`src/rtl/alu_pd_pkg.sv`:
```
// Shared definitions for the power-gated ALU: widths, opcode encoding and op classification.
// The optional retention behaviour is controlled by the ALU_RETENTION_EN macro in alu_pd_core.
package alu_pd_pkg;

   localparam int WIDTH      = 16;
   localparam int MUL_CYCLES = WIDTH;

   typedef enum logic [3:0] {
      OP_ADD   = 4'h0,
      OP_SUB   = 4'h1,
      OP_AND   = 4'h2,
      OP_OR    = 4'h3,
      OP_XOR   = 4'h4,
      OP_NOT   = 4'h5,
      OP_SHL   = 4'h6,
      OP_SHR   = 4'h7,
      OP_SRA   = 4'h8,
      OP_ROL   = 4'h9,
      OP_ROR   = 4'hA,
      OP_SLT   = 4'hB,
      OP_SLTU  = 4'hC,
      OP_MUL   = 4'hD,
      OP_MULH  = 4'hE,
      OP_PASSB = 4'hF
   } opcode_e;

   function automatic logic is_multicycle(input logic [3:0] op);
      return (op == OP_MUL) || (op == OP_MULH);
   endfunction

endpackage

```
`src/rtl/alu_seq_mult.sv`:
```
// Iterative unsigned shift-add multiplier, one multiplier bit per cycle.
// done pulses combinationally on the cycle whose edge produces the final product.
module alu_seq_mult
   import alu_pd_pkg::*;
#(
   parameter int W      = WIDTH,
   parameter int CYCLES = MUL_CYCLES
) (
   input  logic           clk,
   input  logic           rst_n,
   input  logic           clr,
   input  logic           start,
   input  logic [W-1:0]   a,
   input  logic [W-1:0]   b,
   output logic           done,
   output logic [2*W-1:0] product
);

   localparam int CW = $clog2(CYCLES + 1);

   logic [2*W-1:0] mcand_q, mcand_d;
   logic [2*W-1:0] acc_q, acc_d;
   logic [W-1:0]   mplier_q, mplier_d;
   logic [CW-1:0]  cnt_q, cnt_d;

   always_comb begin
      mcand_d  = mcand_q;
      acc_d    = acc_q;
      mplier_d = mplier_q;
      cnt_d    = cnt_q;
      done     = 1'b0;
      if (clr) begin
         mcand_d  = '0;
         acc_d    = '0;
         mplier_d = '0;
         cnt_d    = '0;
      end else if (cnt_q != '0) begin
         // A running multiply ignores start; the top only offers one when idle.
         if (mplier_q[0]) begin
            acc_d = acc_q + mcand_q;
         end
         mcand_d  = mcand_q << 1;
         mplier_d = mplier_q >> 1;
         cnt_d    = cnt_q - CW'(1);
         done     = (cnt_q == CW'(1));
      end else if (start) begin
         mcand_d  = {{W{1'b0}}, a};
         mplier_d = b;
         acc_d    = '0;
         cnt_d    = CW'(CYCLES);
      end
   end

   assign product = acc_d;

   always_ff @(posedge clk) begin
      if (!rst_n) begin
         mcand_q  <= '0;
         acc_q    <= '0;
         mplier_q <= '0;
         cnt_q    <= '0;
      end else begin
         mcand_q  <= mcand_d;
         acc_q    <= acc_d;
         mplier_q <= mplier_d;
         cnt_q    <= cnt_d;
      end
   end

endmodule

```
`src/rtl/alu_pd_core.sv`:
```
// 16-bit ALU in a switchable power domain with output isolation clamps.
// Define ALU_RETENTION_EN to make the result register hold its value through power-off.
module alu_pd_core
   import alu_pd_pkg::*;
#(
   parameter int MUL_CYCLES_P = MUL_CYCLES
) (
   input  logic             clk,
   input  logic             rst_n,
   input  logic             alu_pwr_en,
   input  logic             iso_en,
   input  logic [WIDTH-1:0] A,
   input  logic [WIDTH-1:0] B,
   input  logic [3:0]       opcode,
   input  logic             start,
   output logic [WIDTH-1:0] result,
   output logic             busy
);

   logic [WIDTH-1:0]   result_q, result_d;
   logic               busy_q, busy_d;
   logic               mulh_q, mulh_d;
   logic [WIDTH-1:0]   alu_out;
   logic [2*WIDTH-1:0] rot_l, rot_r;
   logic [3:0]         amt;
   logic               accept;
   logic               mult_done;
   logic [2*WIDTH-1:0] product;

   assign amt    = B[3:0];
   assign accept = start && !busy_q && alu_pwr_en;

   // Rotates come from shifting a doubled copy of A.
   always_comb begin
      rot_l   = {A, A} << amt;
      rot_r   = {A, A} >> amt;
      alu_out = '0;
      case (opcode_e'(opcode))
         OP_ADD:   alu_out = A + B;
         OP_SUB:   alu_out = A - B;
         OP_AND:   alu_out = A & B;
         OP_OR:    alu_out = A | B;
         OP_XOR:   alu_out = A ^ B;
         OP_NOT:   alu_out = ~A;
         OP_SHL:   alu_out = A << amt;
         OP_SHR:   alu_out = A >> amt;
         OP_SRA:   alu_out = $signed(A) >>> amt;
         OP_ROL:   alu_out = rot_l[2*WIDTH-1:WIDTH];
         OP_ROR:   alu_out = rot_r[WIDTH-1:0];
         OP_SLT:   alu_out = {{(WIDTH-1){1'b0}}, ($signed(A) < $signed(B))};
         OP_SLTU:  alu_out = {{(WIDTH-1){1'b0}}, (A < B)};
         OP_PASSB: alu_out = B;
         default:  alu_out = '0;
      endcase
   end

   alu_seq_mult #(
      .W      (WIDTH),
      .CYCLES (MUL_CYCLES_P)
   ) u_mult (
      .clk     (clk),
      .rst_n   (rst_n),
      .clr     (!alu_pwr_en),
      .start   (accept && is_multicycle(opcode)),
      .a       (A),
      .b       (B),
      .done    (mult_done),
      .product (product)
   );

   always_comb begin
      result_d = result_q;
      busy_d   = busy_q;
      mulh_d   = mulh_q;
      if (!alu_pwr_en) begin
`ifdef ALU_RETENTION_EN
         result_d = result_q;
`else
         result_d = '0;
`endif
         busy_d   = 1'b0;
         mulh_d   = 1'b0;
      end else if (busy_q) begin
         if (mult_done) begin
            result_d = mulh_q ? product[2*WIDTH-1:WIDTH] : product[WIDTH-1:0];
            busy_d   = 1'b0;
         end
      end else if (start) begin
         if (is_multicycle(opcode)) begin
            busy_d = 1'b1;
            mulh_d = (opcode == OP_MULH);
         end else begin
            result_d = alu_out;
         end
      end
   end

   always_ff @(posedge clk) begin
      if (!rst_n) begin
         result_q <= '0;
         busy_q   <= 1'b0;
         mulh_q   <= 1'b0;
      end else begin
         result_q <= result_d;
         busy_q   <= busy_d;
         mulh_q   <= mulh_d;
      end
   end

   assign result = iso_en ? '0 : result_q;
   assign busy   = iso_en ? 1'b0 : busy_q;

endmodule

```
`config.mk`:
```
export PLATFORM = ihp-sg13g2
export DESIGN_NAME = alu_pd_core
export DESIGN_NICKNAME = d
export VERILOG_FILES = /design/src/rtl/alu_pd_pkg.sv /design/src/rtl/alu_seq_mult.sv /design/src/rtl/alu_pd_core.sv
export SDC_FILE = /design/constraint.sdc
export NUM_CORES = 1
export LEC_CHECK = 0
export ABC_AREA = 1
export BUFFER_PORTS_ARGS = -buffer_cell sg13g2_buf_2
export CORE_UTILIZATION = 58
export CTS_CLUSTER_SIZE = 7
export DETAILED_ROUTE_END_ITERATION = 16
export PLACE_DENSITY = 0.83
export SETUP_SLACK_MARGIN = 0.05
export SYNTH_ARGS = -nofsm -noshare
export SYNTH_HDL_FRONTEND = slang
export SYNTH_SLANG_ARGS = --single-unit
```
`constraint.sdc`:
```
create_clock -name clk -period 6 [get_ports clk]
set_clock_uncertainty 0.15 [all_clocks]
set_input_delay 0.6 -clock clk [delete_from_list [all_inputs] [get_ports clk]]
set_output_delay 0.6 -clock clk [all_outputs]
set_load 0.005 [all_outputs]
```
`ihp-sg13g2_excerpts/config.mk`:
```
# Some lines of ihp-sg13g2/config.mk
# The design's config.mk overrides what is set with ?=.
export DONT_USE_CELLS += \
sg13g2_lgcp_1 \
sg13g2_sighold \
sg13g2_slgcp_1 \
sg13g2_dfrbp_2
export IO_PLACER_V ?= Metal2
export IO_PLACER_H ?= Metal3
export CORE_MARGIN ?= 17.5
export PLACE_DENSITY ?= 0.65
export MIN_ROUTING_LAYER    ?= Metal2
export MAX_ROUTING_LAYER    ?= Metal5
```
`ihp-sg13g2_excerpts/tech.lef`:
```
# Some lines of ihp-sg13g2/lef/sg13g2_tech.lef
LAYER Metal2
  TYPE ROUTING ;
  DIRECTION VERTICAL ;
  PITCH 0.48 ;
  WIDTH 0.20 ;
END Metal2
LAYER Metal3
  TYPE ROUTING ;
  DIRECTION HORIZONTAL ;
  PITCH 0.42 ;
  WIDTH 0.20 ;
END Metal3
LAYER Metal4
  TYPE ROUTING ;
  DIRECTION VERTICAL ;
  PITCH 0.48 ;
  WIDTH 0.20 ;
END Metal4
LAYER Metal5
  TYPE ROUTING ;
  DIRECTION HORIZONTAL ;
  PITCH 0.42 ;
  WIDTH 0.20 ;
END Metal5
# Some lines of ihp-sg13g2/lef/sg13g2_stdcell.lef
SITE CoreSite
  CLASS CORE ;
  SIZE 0.48 BY 3.78 ;
END CoreSite
```
`ihp-sg13g2_excerpts/setRC.tcl`:
```
# Some lines of ihp-sg13g2/setRC.tcl
# kohm/um and pF/um, for estimates until the routed wires are extracted.
set_layer_rc -layer Metal2 -resistance 2.53519E-03 -capacitance 1.69121E-04
set_layer_rc -layer Metal3 -resistance 1.54329E-03 -capacitance 1.82832E-04
set_layer_rc -layer Metal4 -resistance 6.31424E-04 -capacitance 1.66454E-04
set_layer_rc -layer Metal5 -resistance 6.84051E-04 -capacitance 8.57431E-05
set_wire_rc -signal -resistance 2.07259E-03 -capacitance 1.73072E-04
set_wire_rc -clock -resistance 2.48603E-03 -capacitance 1.44812E-04
```
`ihp-sg13g2_excerpts/cells.lib`:
```
/* Parts of the Liberty data used for synthesis and timing (excerpt, values as in the source). It
   holds, for a selection of cell families, the type with the most total area after synthesis (run
   1). It also covers part of the worst setup path after synthesis (run 1). Delay tables are given
   for some arcs of that path, cut to the rows and columns near its slews and loads. Where several
   tables fit an arc's edges, the slowest sets its delay; tables that set no delay on this path are
   left out. Other cells, attributes and tables are omitted. */
/* ihp-sg13g2/lib/sg13g2_stdcell_typ_1p20V_25C.lib */
library (sg13g2_stdcell_typ_1p20V_25C) {
  delay_model : table_lookup;
  capacitive_load_unit (1,pf);
  leakage_power_unit : "1pW";
  time_unit : "1ns";
  voltage_unit : "1V";
  input_threshold_pct_fall : 50;
  input_threshold_pct_rise : 50;
  nom_temperature : 25;
  nom_voltage : 1.2;
  output_threshold_pct_fall : 50;
  output_threshold_pct_rise : 50;
  slew_lower_threshold_pct_fall : 20;
  slew_lower_threshold_pct_rise : 20;
  slew_upper_threshold_pct_fall : 80;
  slew_upper_threshold_pct_rise : 80;
  operating_conditions (sg13g2_stdcell_typ_1p20V_25C) {
    process : 1;
    temperature : 25;
    voltage : 1.2;
  }
  lu_table_template (TIMING_DELAY_7x7ds1) {
    variable_1 : input_net_transition;
    variable_2 : total_output_net_capacitance;
  }
  cell (sg13g2_a21oi_1) {
    area : 9.072;
    cell_leakage_power : 114.477;
    pin (Y) {
      direction : "output";
      function : "!((A1*A2)+B1)";
      max_capacitance : 0.3;
    }
    pin (A1) {
      direction : "input";
      capacitance : 0.00301392;
    }
    pin (A2) {
      direction : "input";
      capacitance : 0.00304949;
    }
    pin (B1) {
      direction : "input";
      capacitance : 0.00287829;
    }
  }
  cell (sg13g2_a21oi_2) {
    area : 14.5152;
    pin (Y) {
      direction : "output";
      function : "!((A1*A2)+B1)";
      max_capacitance : 0.6;
      timing () {
        related_pin : "A1";
        timing_sense : negative_unate;
        timing_type : combinational;
        cell_fall (TIMING_DELAY_7x7ds1) {
          index_1 ("0.0186, 0.0966");
          index_2 ("0.001, 0.0468");
          values ( \
            "0.0360945, 0.133629", \
            "0.0637239, 0.17566" \
          );
        }
      }
    }
    pin (A1) {
      direction : "input";
      capacitance : 0.00581304;
    }
    pin (A2) {
      direction : "input";
      capacitance : 0.00608028;
    }
    pin (B1) {
      direction : "input";
      capacitance : 0.00564011;
    }
  }
  cell (sg13g2_buf_8) {
    area : 23.5872;
    pin (X) {
      direction : "output";
      function : "A";
      max_capacitance : 2.4;
      timing () {
        related_pin : "A";
        timing_sense : positive_unate;
        timing_type : combinational;
        cell_rise (TIMING_DELAY_7x7ds1) {
          index_1 ("0.0186, 0.0966");
          index_2 ("0.001, 0.1872, 0.312");
          values ( \
            "0.0558704, 0.128711, 0.172578", \
            "0.0936785, 0.167695, 0.211413" \
          );
        }
      }
    }
    pin (A) {
      direction : "input";
      capacitance : 0.00856578;
    }
  }
  cell (sg13g2_dfrbpq_1) {
    area : 48.9888;
    cell_leakage_power : 510.516;
    pin (Q) {
      direction : "output";
      function : "IQ";
      max_capacitance : 0.3;
    }
    pin (CLK) {
      direction : "input";
      capacitance : 0.00276968;
    }
    pin (D) {
      direction : "input";
      capacitance : 0.00141962;
    }
    pin (RESET_B) {
      direction : "input";
      capacitance : 0.00508666;
    }
    ff (IQ,IQN) {
      clear : "RESET_B'";
      clocked_on : "CLK";
      next_state : "D";
    }
  }
  cell (sg13g2_inv_2) {
    area : 7.2576;
    pin (Y) {
      direction : "output";
      function : "!(A)";
      max_capacitance : 0.6;
      timing () {
        related_pin : "A";
        timing_sense : negative_unate;
        timing_type : combinational;
        cell_fall (TIMING_DELAY_7x7ds1) {
          index_1 ("0.0966, 0.174");
          index_2 ("0.001, 0.0468, 0.078");
          values ( \
            "0.0342181, 0.117249, 0.15504", \
            "0.0429622, 0.15119, 0.195612" \
          );
        }
      }
    }
    pin (A) {
      direction : "input";
      capacitance : 0.00567488;
    }
  }
  cell (sg13g2_nand2_1) {
    area : 7.2576;
    cell_leakage_power : 81.2456;
    pin (Y) {
      direction : "output";
      function : "!(A*B)";
      max_capacitance : 0.3;
    }
    pin (A) {
      direction : "input";
      capacitance : 0.00288593;
    }
    pin (B) {
      direction : "input";
      capacitance : 0.00297812;
    }
  }
  cell (sg13g2_nand2b_2) {
    area : 14.5152;
    pin (Y) {
      direction : "output";
      function : "!(!A_N*B)";
      max_capacitance : 0.6;
      timing () {
        related_pin : "B";
        timing_sense : negative_unate;
        timing_type : combinational;
        cell_fall (TIMING_DELAY_7x7ds1) {
          index_1 ("0.0186, 0.0966");
          index_2 ("0.001, 0.0468");
          values ( \
            "0.0274965, 0.129096", \
            "0.0485484, 0.170376" \
          );
        }
      }
    }
    pin (A_N) {
      direction : "input";
      capacitance : 0.00219968;
    }
    pin (B) {
      direction : "input";
      capacitance : 0.00561566;
    }
  }
  cell (sg13g2_nor2_1) {
    area : 7.2576;
    cell_leakage_power : 82.9235;
    pin (Y) {
      direction : "output";
      function : "!(A+B)";
      max_capacitance : 0.3;
    }
    pin (A) {
      direction : "input";
      capacitance : 0.00304068;
    }
    pin (B) {
      direction : "input";
      capacitance : 0.00291906;
    }
  }
  cell (sg13g2_o21ai_1) {
    area : 9.072;
    pin (Y) {
      direction : "output";
      function : "!((A1+A2)*B1)";
      max_capacitance : 0.3;
      timing () {
        related_pin : "B1";
        timing_sense : negative_unate;
        timing_type : combinational;
        when : "(!A1 * A2)";
        cell_rise (TIMING_DELAY_7x7ds1) {
          index_1 ("0.0186, 0.0966, 0.174");
          index_2 ("0.001, 0.0234, 0.039");
          values ( \
            "0.0262113, 0.103863, 0.156151", \
            "0.049992, 0.147256, 0.200681", \
            "0.0625123, 0.18345, 0.241251" \
          );
        }
      }
    }
    pin (A1) {
      direction : "input";
      capacitance : 0.00337155;
    }
    pin (A2) {
      direction : "input";
      capacitance : 0.0033406;
    }
    pin (B1) {
      direction : "input";
      capacitance : 0.00320963;
    }
  }
  cell (sg13g2_xor2_1) {
    area : 14.5152;
    pin (X) {
      direction : "output";
      function : "(A^B)";
      max_capacitance : 0.3;
      timing () {
        related_pin : "B";
        timing_sense : positive_unate;
        timing_type : combinational;
        when : "!A";
        cell_rise (TIMING_DELAY_7x7ds1) {
          index_1 ("0.0186, 0.0966, 0.174");
          index_2 ("0.001, 0.0234");
          values ( \
            "0.0748588, 0.203347", \
            "0.106176, 0.236836", \
            "0.127468, 0.258204" \
          );
        }
      }
    }
    pin (A) {
      direction : "input";
      capacitance : 0.00574527;
    }
    pin (B) {
      direction : "input";
      capacitance : 0.00513561;
    }
  }
}
```
# [Word-level counts from Yosys, hierarchy flattened]
# Index checks and enable logic that the tools add are counted.
[word_totals] output_inout_bits=17 wordCells=82 in_bits=41 ff_bits=103
[op_classes] n_bitwise=7 mux=24 n_shift=5 n_lt_le_gt_ge=2 add_sub_neg=4 reduce_logical=13 eq_ne=18
[op_table] op="$pmux 16 s14" n=1
[op_table] op="$mux 32" n=6
[op_table] op="$mux 16" n=6
[op_table] op="$add 32x32->32" n=1
[op_table] op="$eq 4x4->1 const B" n=8
[op_table] op="$lt 16x16->1" n=2
[op_table] op="$shl 32x4->32" n=1
[op_table] op="$shr 32x4->16" n=1
[op_table] op="$mux 15" n=2
[op_table] op="$add 16x16->16" n=1
[op_table] op="$and 16x16->16" n=1
[op_table] op="$eq 4x3->1 const B" n=4
[op_table] op="$not 16->16" n=1
[op_table] op="$or 16x16->16" n=1
[op_table] op="$shl 16x4->16" n=1
[op_table] op="$shr 16x4->16" n=1
[op_table] op="$sshr 16x4->16" n=1
[op_table] op="$sub 16x16->16" n=1
[op_table] op="$xor 16x16->16" n=1
[op_table] op="$mux 5" n=2
[op_table] op="$eq 4x2->1 const B" n=2
[op_table] op="$mux 1" n=7
[op_table] op="$reduce_and 3->1" n=2
[op_table] op="$eq 5x1->1 const B" n=1
[op_table] op="other kinds (13)" n=18

# [Depth between registers and ports, before layout]
# Gate-level depths: netlist (run 1).
[depth] word_depth=10 depth_mapped=40

# [Cells and area by module]
# A second synthesis (run 1) with hierarchy kept.
[unflattened] cells_unflattened=1639 hier_area_um2=18551.6
[modules_own_cells] mod="alu_seq_mult" instances=1 area_per_inst_um2=9607.6 cells_per_inst=718 seq_area_each_um2=4164.0
[modules_own_cells] mod="alu_pd_core" instances=1 area_per_inst_um2=8943.9 cells_per_inst=921 seq_area_each_um2=881.8

# [Worst setup path before layout (run 1)]
# Ideal clock, no wire load.
[synth_path] path_kind="in2reg" startpoint="input port A[1]" endpoint="register result_q[15]" path_buffers=1 setup_slack_ns=2.930 setup_time_ns=0.122 arrival_time_ns=2.799 cell_stages=28 path_cell_list="buf_8 -> xor2_1 -> nand2_2 -> a21o_1 -> o21ai_1 -> nand2_2 -> nand2_1 -> nand2_2 -> o21ai_1 -> nand2b_1 -> nand2b_2 -> a21oi_2 -> o21ai_1 -> a21oi_2 -> a21oi_2 -> o21ai_1 -> inv_2 -> a21o_1 -> nand2_2 -> nand2b_2 -> o21ai_1 -> o21ai_1 -> nand2_1 -> xor2_1 -> nand2_1 -> nand3_1 -> a21oi_2 -> a21oi_2"
[synth_between] elab_chain_len=5
[synth_rtl] element="start, declared" line_no="alu_pd_core.sv:12" source="input logic [WIDTH-1:0] A,"
[synth_rtl] element="$sub 16x16->16 (tied with other cells)" line_no="alu_pd_core.sv:40" source="OP_SUB: alu_out = A - B;"
[synth_rtl] element="$pmux 16 s14 *" line_no="alu_pd_core.sv:38" source="case (opcode_e'(opcode))"
[synth_rtl] element="$mux 16 *" line_no="alu_pd_core.sv:89" source="if (is_multicycle(opcode)) begin"
[synth_rtl] element="$mux 16 *" line_no="alu_pd_core.sv:88" source="end else if (start) begin"
[synth_rtl] element="$mux 16 *" line_no="alu_pd_core.sv:83" source="end else if (busy_q) begin"
[synth_rtl] element="end signal, assigned" line_no="alu_pd_core.sv:104" source="result_q <= result_d;"
[synth_rtl] element="end, declared" line_no="alu_pd_core.sv:20" source="logic [WIDTH-1:0] result_q, result_d;"
# Mark *: on every way between the ends. The rest lies on a longest branch, timed or not. The select of a mux whose other input is x is not followed.
# A chain may end at the register's enable or synchronous reset.

# [Worst setup path after layout (run 1)]
[layout_path] startpoint="input port B[0]" endpoint="register result_q[0]"
[layout_between] elab_chain_len=5
[layout_rtl] element="start, declared" line_no="alu_pd_core.sv:13" source="input logic [WIDTH-1:0] B,"
[layout_rtl] element="$sub 16x16->16 (tied with other cells)" line_no="alu_pd_core.sv:40"
[layout_rtl] element="$pmux 16 s14 *" line_no="alu_pd_core.sv:38"
[layout_rtl] element="$mux 16 *" line_no="alu_pd_core.sv:89"
[layout_rtl] element="$mux 16 *" line_no="alu_pd_core.sv:88"
[layout_rtl] element="$mux 16 *" line_no="alu_pd_core.sv:83"
# Marked as above.

# [The excerpt's cells in the synthesized netlist (run 1)]
[synth_cells_by_type] cell_type="dfrbpq_1" n=103 area_um2=5045.8
[synth_cells_by_type] cell_type="nand2_1" n=272 area_um2=1974.1
[synth_cells_by_type] cell_type="a21oi_1" n=181 area_um2=1642.0
[synth_cells_by_type] cell_type="nor2_1" n=214 area_um2=1553.1
[synth_cells_by_type] cell_type="o21ai_1" n=141 area_um2=1279.2
[synth_cells_by_type] cell_type="a21oi_2" n=14 area_um2=203.2
[synth_cells_by_type] cell_type="buf_8" n=8 area_um2=188.7
[synth_cells_by_type] cell_type="xor2_1" n=12 area_um2=174.2
[synth_cells_by_type] cell_type="nand2b_2" n=3 area_um2=43.5
[synth_cells_by_type] cell_type="inv_2" n=2 area_um2=14.5
[synth_cells_by_type] cell_type="other types (25)" n=666 area_um2=5787.2
[synth_cells_by_type] cell_type="total" n=1616 area_um2=17905.6

# [Slew, load and delay along the worst setup path after synthesis (run 1)]
# Ideal clock, no wire load.
[synth_launch] path_kind="in2reg" port_arrival_ns=0.6000
[synth_path_arcs] cell_type="buf_8" pins="A to X" edges="rise to rise" input_slew_ns=0.0000 load_pF=0.0296 cell_delay_ns=0.0580
[synth_path_arcs] cell_type="xor2_1" pins="B to X" edges="rise to rise" input_slew_ns=0.0274 load_pF=0.0210 cell_delay_ns=0.1933
[synth_path_arcs] cell_type="nand2_2" pins="A to Y" edges="rise to fall" input_slew_ns=0.1994 load_pF=0.0078 cell_delay_ns=0.0856
[synth_path_arcs] cell_type="a21o_1" pins="A1 to X" edges="fall to fall" input_slew_ns=0.0645 load_pF=0.0060 cell_delay_ns=0.1238
[synth_path_arcs] cell_type="o21ai_1" pins="B1 to Y" edges="fall to rise" input_slew_ns=0.0367 load_pF=0.0092 cell_delay_ns=0.0619
[synth_path_arcs] cell_type="nand2_2" pins="A to Y" edges="rise to fall" input_slew_ns=0.1298 load_pF=0.0085 cell_delay_ns=0.0753
[synth_path_arcs] cell_type="nand2_1" pins="A to Y" edges="fall to rise" input_slew_ns=0.0562 load_pF=0.0057 cell_delay_ns=0.0484
[synth_path_arcs] cell_type="nand2_2" pins="A to Y" edges="rise to fall" input_slew_ns=0.0480 load_pF=0.0060 cell_delay_ns=0.0474
[synth_path_arcs] cell_type="o21ai_1" pins="B1 to Y" edges="fall to rise" input_slew_ns=0.0357 load_pF=0.0074 cell_delay_ns=0.0548
[synth_path_arcs] cell_type="nand2b_1" pins="A_N to Y" edges="rise to rise" input_slew_ns=0.1124 load_pF=0.0057 cell_delay_ns=0.1036
[synth_path_arcs] cell_type="nand2b_2" pins="B to Y" edges="rise to fall" input_slew_ns=0.0439 load_pF=0.0122 cell_delay_ns=0.0608
[synth_path_arcs] cell_type="a21oi_2" pins="A1 to Y" edges="fall to rise" input_slew_ns=0.0527 load_pF=0.0086 cell_delay_ns=0.0767
[synth_path_arcs] cell_type="[... 4 more ...]"
[synth_path_arcs] cell_type="inv_2" pins="A to Y" edges="rise to fall" input_slew_ns=0.0977 load_pF=0.0089 cell_delay_ns=0.0488
[synth_path_arcs] cell_type="a21o_1" pins="A1 to X" edges="fall to fall" input_slew_ns=0.0333 load_pF=0.0117 cell_delay_ns=0.1280
[synth_path_arcs] cell_type="nand2_2" pins="A to Y" edges="fall to rise" input_slew_ns=0.0526 load_pF=0.0057 cell_delay_ns=0.0364
[synth_path_arcs] cell_type="nand2b_2" pins="B to Y" edges="rise to fall" input_slew_ns=0.0347 load_pF=0.0095 cell_delay_ns=0.0514
[synth_path_arcs] cell_type="o21ai_1" pins="A2 to Y" edges="fall to rise" input_slew_ns=0.0442 load_pF=0.0098 cell_delay_ns=0.1310
[synth_path_arcs] cell_type="o21ai_1" pins="B1 to Y" edges="rise to fall" input_slew_ns=0.1341 load_pF=0.0028 cell_delay_ns=0.0669
[synth_path_arcs] cell_type="nand2_1" pins="A to Y" edges="fall to rise" input_slew_ns=0.0497 load_pF=0.0052 cell_delay_ns=0.0448
[synth_path_arcs] cell_type="xor2_1" pins="B to X" edges="rise to rise" input_slew_ns=0.0404 load_pF=0.0029 cell_delay_ns=0.0947
[synth_path_arcs] cell_type="nand2_1" pins="A to Y" edges="rise to fall" input_slew_ns=0.0647 load_pF=0.0028 cell_delay_ns=0.0523
[synth_path_arcs] cell_type="nand3_1" pins="A to Y" edges="fall to rise" input_slew_ns=0.0412 load_pF=0.0058 cell_delay_ns=0.0472
[synth_path_arcs] cell_type="a21oi_2" pins="A1 to Y" edges="rise to fall" input_slew_ns=0.0472 load_pF=0.0060 cell_delay_ns=0.0574
[synth_path_arcs] cell_type="a21oi_2" pins="A2 to Y" edges="fall to rise" input_slew_ns=0.0423 load_pF=0.0014 cell_delay_ns=0.0606
[synth_path_end] arrival_time_ns=2.7986 required_time_ns=5.7284 setup_slack_ns=2.9299

==> results of run 1 <==
[power by group]
group | total [uW] | switching, uW | internal, uW
sequential | 940 | 2.51 | 938
clock | 613 | 209 | 404
combinational | 252 | 177 | 74.6
total | 1810 | 389 | 1420
[cell usage in the layout (no fill, tap or decap)]
cell type,netlist,routed
nand2_2,49,49
nor2_1,214,214
inv_4,1,1
a21oi_1,181,181
xor2_1,12,12
nor4_1,4,4
buf_2,5,57
tiehi,1,103
nor3_1,13,13
nand3b_1,9,9
xnor2_1,11,11
and3_1,2,2
nand2b_1,44,44
or4_1,1,1
or2_2,8,8
buf_16,0,16
inv_1,206,215
or2_1,3,3
mux2_1,9,9
dfrbpq_1,103,103
a21oi_2,14,14
buf_1,84,106
a21o_1,9,9
nor2_2,5,5
nand4_1,12,12
buf_8,8,1
nand3_1,62,62
o21ai_1,141,141
nand2_1,272,272
nor2b_1,20,20
and2_1,10,10
nand2b_2,3,3
a22oi_1,68,68
inv_2,2,2
a221oi_1,29,29
[worst paths after layout]
kind | start | cells after the start | end
worst max-delay path | B[0] | 30 | result_q[0]
worst min-delay path | u_mult.mplier_q[15] | 2 | u_mult.mplier_q[15]
worst max register to register | u_mult.mcand_q[0] | 40 | result_q[15]
worst min register to register | u_mult.mplier_q[15] | 2 | u_mult.mplier_q[15]
[flip-flops by register name, indices dropped and copies added, names as in the netlist]
name,cells
mulh_q,1
busy_q,1
u_mult.mplier_q,16
u_mult.acc_q,32
u_mult.cnt_q,5
result_q,16
u_mult.mcand_q,32
[final cells by class]
cell class	count	area, um^2	share of cell area
Multi-Input combinational cell	1205	10850	0.5459
Timing Repair Buffer	163	1286	0.06473
Tie cell	103	747.5	0.03761
Inverter	209	1147	0.05770
Clock buffer	17	749.3	0.03770
Sequential cell	103	5046	0.2539
Clock inverter	9	48.99	0.002465
[cell families after synthesis]
family | count (synthesis)
mux | 9
compound gates | 442
xor+xnor | 23
flops | 103
buf+inv | 307
simple gates | 731
other cells | 1
[metrics by stage]
step	area, um^2	setup WS (ns)	power (uW)	instances	hold slack, ns
after floorplan	18650	2.930	1117	1718	0.1256
after global placement	19080	2.667	1187	1783	0.1397
after detailed placement	19080	2.523	1192	1783	0.1557
after CTS	19870	2.830	1803	1809	0.1607
after global routing	19870	2.458	1859	1809	0.1742
final	19870	2.754	1805	1809	0.1580
[per-layer routing]
metal / global-route usage / vias to the layer above / share of wire
Metal1: - / 5646 / -
Metal2: 0.3492 / 5212 / 0.46
Metal3: 0.1871 / 741 / 0.39
Metal4: 0.01907 / 13 / 0.14
Metal5: 0 / - / 0.0020
[worst max-delay path, delay by kind of cell]
kind	cells	cell delay, ns
AO/OA/AOI/OAI	13	1.33
AND/OR/NAND/NOR	13	0.99
buffers and inverters	4	0.34
==> run summary, run 1 <==
Vias in the first global route = 10860
Initial antenna violation count = 0
Metal4 wire len = 6.398 mm
Power Density = 90.84 nW/um^2
Setup TNS = 0 ns
Hold Buf Count CTS = 0
Final setup fails = 0
Post-CTS Setup Inserts = 0
Post-synthesis sequential area ratio = 0.2818
Compound-gate portion of the synthesized area = 0.2456
Resize count post-CTS = 0
Max-fanout violation count = 1
Pre-Repair DR Iteration Count = 5
Worst Tran Pin Value = 0.3537 ns
Most common library cells after synthesis = 272 x nand2_1, 214 x nor2_1, 206 x inv_1
Clk root buf = buf_8
# diodes = 0
CP Capture Type = flip-flop
P&R area growth vs syn = 10.98%
CP required = 6.02 ns
GRT Resource Usage Total = 0.1337
GPL Wtd Cong = 0.5956
Status = finished, violations left
Critical path type = input port to flip-flop
Clock sinks = 103
Top achievable clock speed = 308.1 MHz
Mean area per synthesized cell = 11.08 um^2
Slowest cell delay on critical path = 0.19 ns
I/O Pins = 58
First-pass GRT wire length = 69.49 mm
Mux cell area share after synthesis = 0.009120
Die width = 210.7 um
CTS Buf Count = 17
Final core utilization = 0.6524
Share of cells above drive strength 1 = 0.08624
Routed WL per cell = 24.76 um
Largest net degree at the start of global routing = 17
Top cell by count, worst path = a21oi_2
Final #Nets = 1843
Area leader, netlist = dfrbpq_1
Chip height = 210.7 um
Final min period = 3.246 ns
Number of distinct library cells after synthesis = 35
CP arrival = 3.27 ns
Clk pin slew, worst setup/hold paths = 0.03 ns
# rows = 46
DR iter-0 viols = 1146
Synth Instances = 1616
Leakage = 0.7389 uW
Primary FF master, synth = dfrbpq_1
Period utilisation layout = 0.5410
Synthesized area = 17910 um^2
Tap Count = 0
Final Hold Viols = 0
Routed vias = 11610
Largest cells by area after synthesis = dfrbpq_1 28%, nand2_1 11%, a21oi_1 9.2%
Final Max Slew Viols = 0
RSZ-0062 raised after global routing = no
Max VDD drop = 4217 uV
Skew-Pair Late Insertion Delay = 0.30 ns
Maxcap violations = 0
DRT Wirelength = 44.79 mm
Largest family of logic cells by synthesized area = simple AND/OR/NAND/NOR gates
Core box area = 30460 um^2
# H-tree levels = 4
Startpoint Class = input port
CP Max Fanout = 6
Final ANT Viol Nets = 0
Worst hold path class = flip-flop to flip-flop
Synth warn = 1
Port Buf Inserts = 57
Vias per cell = 6.419
Failing checks = fanout limit
Grt total ovfl = 0
TritonCTS clock tree = done
Top-area cell type share of the netlist area = 0.2818
Initial core utilization = 0.5878
CP max-delay cell = nor2_1
Simple-gate area share of the yosys netlist = 0.3325
Filler Cell Count = 1697
XOR/XNOR Fraction of Synth Area = 0.01865
Synth Register Bits = 103
Max_slew headroom = 0.8590
Top-count cell post-synth = nand2_1
Metal2 WL = 20.65 mm
Residual DRC count = 0
Reg2Reg Setup Slack = 2.81 ns
Half-perimeter wire length after detailed placement = 37.14 mm
WL Metal3 = 17.66 mm
Clock tree buffer depth = 2
Area of the die = 44400 um^2
(Power assumes the default switching activity.)
==> inputs of run 2 (changes only) <==
==> constraint.sdc (replaced) <==
create_clock -name clk -period 3 [get_ports clk]
set_clock_uncertainty 0.15 [all_clocks]
set_input_delay 0.3 -clock clk [delete_from_list [all_inputs] [get_ports clk]]
set_output_delay 0.3 -clock clk [all_outputs]
set_load 0.005 [all_outputs]
==> run 2 against run 1 <==
  * The run ends with fanout limit, setup timing unresolved
  * Power rose by 100%
  * Core utilization rose by 2.8 points
  * Sequential cell count did not move
  * Global-route usage rose by 0.97 points
  * Cell count rose by 5.6%
  * Worst hold slack got worse by 0.096 ns
  * Critical path type is now flip-flop to flip-flop
==> run summary, run 2 (synthesis gave the netlist of run 1 again) <==
Grt total ovfl = 0 (unchanged)
Most frequent cells in the layout = 254 x nand2_1, 215 x inv_1, 213 x nor2_1, 201 x buf_1, 179 x a21oi_1
CP arrival = 3.11 ns (-0.16 ns)
CP required = 3.03 ns (-2.99 ns)
Area of the die = 44400 um^2 (unchanged)
Clock tree buffer depth = 2 (unchanged)
Worst hold path class = input port to flip-flop
CTS Buf Count = 17 (unchanged)
Inst Count DP = 1801 (+1.0%)
Leakage = 0.7146 uW (-3.3%)
# diodes = 0 (unchanged)
Top cell by count, worst path = nand2_2
Max VDD drop = 6990 uV (+66%)
I/O Pins = 58 (unchanged)
Routed vias = 12460 (+7.3%)
Final Hold Viols = 0 (unchanged)
Chip height = 210.7 um (unchanged)
Initial antenna violation count = 0 (unchanged)
Final min period = 3.079 ns
Core box area = 30460 um^2 (unchanged)
Worst Tran Pin Value = 0.3175 ns (-0.03620 ns)
CP Max Fanout = 3 (-3)
CP max-delay cell = dfrbpq_2
Initial core utilization = 0.5878 (unchanged)
DR iter-0 viols = 1209 (+5.5%)
DRT Wirelength = 48.63 mm (+8.6%)
Biggest regs = u_mult.acc_q x32, u_mult.mcand_q x32
Non-Filler Instances = 1911 (+5.6%)
P&R area growth vs syn = 15.70%
GPL Wtd Cong = 0.5749 (-3.5%)
Skew-Pair Late Insertion Delay = 0.30 ns (about the same)
Commonest non-fill, non-tap cell in the layout = nand2_1
First-pass GRT wire length = 73.96 mm (+6.4%)
Metal4 wire len = 7.850 mm (+23%)
# H-tree levels = 4 (unchanged)
Clk pin slew, worst setup/hold paths = 0.03 ns (about the same)
Share of cells above drive strength 1 = 0.09890 (+0.01267)
Reg2Reg Depth = 42 (+5.0%)
Vias per cell = 6.518 (+1.5%)
Setup ws final = -0.07929 ns (-2.833 ns)
Power Density = 175.1 nW/um^2 (+93%)
Maxcap violations = 0 (unchanged)
Clk root buf = buf_8
Vias in the first global route = 11240 (+3.6%)
Filler Cell Count = 1568 (-7.6%)
Hold depth = 2 (unchanged)
Clock sinks = 103 (unchanged)
Max_slew headroom = 0.8734 (+0.01444)
Die width = 210.7 um (unchanged)
Status = finished, violations left
Final Max Slew Viols = 0 (unchanged)
Max-fanout violation count = 1 (unchanged)
Failing checks = fanout limit, setup timing
Metal2 WL = 22.44 mm (+8.7%)
CP Capture Type = flip-flop
Period utilisation layout = 1.026
Final #Nets = 1945 (+5.5%)
GRT Resource Usage Total = 0.1434 (+0.009741)
Final setup fails = 8 (+8)
Routed WL per cell = 25.45 um (+2.8%)
Setup TNS = -0.4528 ns (-0.4528 ns)
RSZ-0062 raised after global routing = yes
Top achievable clock speed = 324.8 MHz
Largest net degree at the start of global routing = 17 (unchanged)
Slowest cell delay on critical path = 0.19 ns (about the same)
# rows = 46 (unchanged)
Half-perimeter wire length after detailed placement = 37.33 mm (+0.51%)
Final ANT Viol Nets = 0 (unchanged)
WL Metal3 = 18.29 mm (+3.6%)
Startpoint Class = flip-flop
Port Buf Inserts = 57 (unchanged)
Residual DRC count = 0 (unchanged)
Tap Count = 0 (unchanged)
Pre-Repair DR Iteration Count = 5 (unchanged)
Tot Pwr = 3628 uW (+100%)
TritonCTS clock tree = done
Critical path type = flip-flop to flip-flop
run 2: report_power, final:
| part | switching [uW] | total [uW] | internal (uW) |
|---|---|---|---|
| clock network | 431 | 1240 | 807 |
| registers | 4.71 | 1880 | 1880 |
| logic | 356 | 509 | 153 |
run 2: critical path: cells and delay by family (launching register included):
family	cells	cell delay (ns)
buf+inv	2	0.19
flops	1	0.19
compound gates	2	0.20
simple gates	38	2.20
run 2: metal layers:
metal,up-vias,GRT usage,share of wire
Metal4,14,0.02935,0.16
Metal1,5862,-,-
Metal5,-,0,0.0011
Metal3,954,0.1904,0.38
Metal2,5626,0.3792,0.46
run 2: through the flow:
step | util | hold WS (ns) | worst slack [ns] | area (um^2)
6_report | 0.6802 | 0.06181 | -0.07929 | 20720
5_1_grt | 0.6802 | 0.04301 | -0.3068 | 20720
4_1_cts | 0.6755 | 0.04366 | 0.04743 | 20580
3_5_place_dp | 0.6306 | 0.1493 | -0.01912 | 19210
3_3_place_gp | 0.6306 | 0.1425 | 0.09246 | 19210
2_1_floorplan | - | 0.1256 | 0.2299 | 18650
run 2: final timing paths:
path	slack (ns)	to	startpoint
hold reg to reg	0.16	u_mult.cnt_q[3]	u_mult.cnt_q[3]
setup / recovery	-0.08	result_q[15]	u_mult.mcand_q[0]
hold / removal	0.06	u_mult.acc_q[0]	rst_n
setup reg to reg	-0.08	result_q[15]	u_mult.mcand_q[0]
run 2: cell type report:
| type | count | area [um^2] | share of cell area |
|---|---|---|---|
| clock buffer | 17 | 749.3 | 0.03616 |
| timing repair buffer | 265 | 2039 | 0.09842 |
| inverter | 209 | 1147 | 0.05534 |
| clock inverter | 9 | 48.99 | 0.002364 |
| tie | 103 | 747.5 | 0.03608 |
| multi-input combinational | 1205 | 10940 | 0.5278 |
| sequential | 103 | 5053 | 0.2439 |
run 2: repair_timing:
action,in CTS,in global routing
setup endpoints to repair,6,22
gates resized for setup,7,24
endpoints found under the hold margin,0,0
hold buffers,0,0
pin swaps,3,10
setup buffers,76,33
cloned,0,0
==> inputs of run 3 (changes only) <==
--- a/config.mk
+++ b/config.mk
@@ -10,7 +10,9 @@
 export CORE_UTILIZATION = 58
 export CTS_CLUSTER_SIZE = 7
 export DETAILED_ROUTE_END_ITERATION = 16
+export HOLD_SLACK_MARGIN = 0.06
 export PLACE_DENSITY = 0.83
+export REMOVE_ABC_BUFFERS = 1
 export SETUP_SLACK_MARGIN = 0.05
 export SYNTH_ARGS = -nofsm -noshare
 export SYNTH_HDL_FRONTEND = slang
==> run 3 against run 2 <==
  * The run still ends with fanout limit, setup timing unresolved
  * Power fell by 0.33%
  * Register-to-register slack improved by 0.06 ns
  * Sequential power barely moved
  * Largest cell class unchanged
  * Highest routed layer unchanged
  * Combinational power shrank 1%
  * Core utilization fell by 0.18 points
  * Setup slack improved by 0.061 ns
  * Sequential share of layout area rose by 0.064 points
  * Clock-buffer cell count unchanged
==> run summary, run 3 (synthesis gave the netlist of run 1 again) <==
Status = finished, violations left
Failing checks = fanout limit, setup timing
GRT Resource Usage Total = 0.1322 (-0.01123)
Metal2 usage = 0.3515 (-0.02766)
Inst Count DP = 1805 (+0.22%)
# H-tree levels = 4 (unchanged)
Grt total ovfl = 0 (unchanged)
CP delay by family, top = simple AND/OR/NAND/NOR gates
DRT Wirelength = 45.47 mm (-6.5%)
Half-perimeter wire length after detailed placement = 36.21 mm (-3.0%)
Pre-Repair DR Iteration Count = 5 (unchanged)
Vias in the first global route = 10790 (-4.0%)
DR iter-0 viols = 1108 (-8.4%)
# diodes = 0 (unchanged)
CP max-delay cell = dfrbpq_1
GR Util Metal4 = 0.02047 (-0.008886)
Skew-Pair Late Insertion Delay = 0.30 ns (about the same)
Routed vias = 12000 (-3.6%)
Metal3 usage = 0.1790 (-0.01139)
Top achievable clock speed = 331.3 MHz (+2.0%)
# rows = 46 (unchanged)
Final setup fails = 2 (-6)
Maxcap violations = 0 (unchanged)
Area of the die = 44400 um^2 (unchanged)
Tap Count = 0 (unchanged)
Max_slew headroom = 0.8598 (-0.01356)
CP Capture Type = flip-flop
Setup TNS = -0.02279 ns (+0.4300 ns)
GPL Wtd Cong = 0.6910 (+20%)
Final ANT Viol Nets = 0 (unchanged)
Port Buf Inserts = 57 (unchanged)
First-pass GRT wire length = 68.90 mm (-6.8%)
Initial antenna violation count = 0 (unchanged)
Final min period = 3.019 ns (-0.06062 ns)
Multi-input gate area = 10930 um^2 (about the same)
Vias per cell = 6.311 (-3.2%)
Chip height = 210.7 um (unchanged)
Final Max Slew Viols = 0 (unchanged)
Register Area = 5053 um^2 (unchanged)
RSZ-0062 raised after global routing = yes
Min-delay src = B[11]
CP arrival = 3.04 ns (-0.07 ns)
Clk root buf = buf_8
Max VDD drop = 5350 uV (-23%)
Reg2Reg Setup Slack = -0.02 ns (+0.06 ns)
Clock tree buffer depth = 2 (unchanged)
P&R area growth vs syn = 15.40%
CP required = 3.02 ns (about the same)
Commonest non-fill, non-tap cell in the layout = nand2_1
Clk pin slew, worst setup/hold paths = 0.03 ns (about the same)
Worst hold path class = input port to flip-flop
Worst Tran Pin Value = 0.3515 ns (+0.03401 ns)
Slowest cell delay on critical path = 0.19 ns (about the same)
Worst setup path startpoint = u_mult.acc_q[0]
Max-fanout violation count = 1 (unchanged)
Filler Cell Count = 1630 (+4.0%)
Power Density = 175.0 nW/um^2 (about the same)
Residual DRC count = 0 (unchanged)
Grt peak-use layer = Metal2
Biggest regs = u_mult.acc_q x32, u_mult.mcand_q x32
Final Hold Viols = 0 (unchanged)
Most frequent cells in the layout = 258 x nand2_1, 214 x inv_1, 211 x nor2_1, 193 x buf_1, 180 x a21oi_1
Share of cells above drive strength 1 = 0.09727 (-0.001635)
Clock sinks = 103 (unchanged)
Critical path buffers and inverters = 11 (+9)
CTS Buf Count = 17 (unchanged)
Die width = 210.7 um (unchanged)
Non-Filler Instances = 1902 (-0.47%)
TritonCTS clock tree = done
Final #Nets = 1936 (-0.46%)
CP Max Fanout = 2 (-1)
Crit Reg-Reg Startpoint = u_mult.acc_q[0]
Pre-CTS setup slack = -0.04251 ns (-0.02339 ns)
Routed WL per cell = 23.91 um (-6.1%)
Period utilisation layout = 1.006 (-0.02021)
Largest net degree at the start of global routing = 17 (unchanged)
Core box area = 30460 um^2 (unchanged)
Setup ws final = -0.01868 ns (+0.06062 ns)
Leakage = 0.7052 uW (-1.3%)
Startpoint Class = flip-flop
I/O Pins = 58 (unchanged)
Initial core utilization = 0.5878 (unchanged)
Critical path type = flip-flop to flip-flop
## run 3: path summary, 6_finish.rpt
kind	to	cells after the start
max	result_q[15]	33
min	u_mult.mplier_q[11]	3
max reg2reg	result_q[15]	33
min reg2reg	u_mult.cnt_q[0]	1
## run 3: area by class of cell
cell class,instances,share of cell area
clock buffers,17,0.03626
clock inverters,9,0.002371
tie cells,103,0.03617
inverters,209,0.05558
multi-input cells,1205,0.5287
flip-flops and latches,103,0.2445
repair buffers,256,0.09640
## run 3: report_power, final
part	internal (uW)	total [uW]	switching, uW
clock network	807	1230	424
registers	1880	1880	4.51
logic	156	504	348
## run 3: tightest hold or removal path, cell delays in order
cell and delay [ns]:
buf_2 0.09, nand2_1 0.05, a21oi_1 0.06
## run 3: timing repair
item                                   in CTS  in global routing
gates cloned                                0                  0
pin swaps                                   2                 12
endpoints found under the hold margin       2                  0
hold buffers                                2                  0
resized for setup                           4                 23
setup buffers                              27                 49
setup endpoints to repair                   4                 17
## run 3: per-layer routing
| layer | part of all wire | wire [um] | vias up |
|---|---|---|---|
| Metal1 | - | - | 5844 |
| Metal2 | 0.48 | 21970 | 5347 |
| Metal3 | 0.38 | 17250 | 792 |
| Metal4 | 0.13 | 6136 | 21 |
| Metal5 | 0.0026 | 120 | - |
## run 3: per-stage QoR
step / util / instance area [um^2] / power, uW / hold WS, ns
global route: 0.6784 / 20670 / 3728 / 0.06325
CTS: 0.6657 / 20280 / 3613 / 0.06111
finish: 0.6784 / 20670 / 3616 / 0.08214
global placement: 0.6316 / 19240 / 2373 / 0.1420
floorplan: - / 17790 / 2183 / 0.1256
detailed placement: 0.6316 / 19240 / 2382 / 0.1449
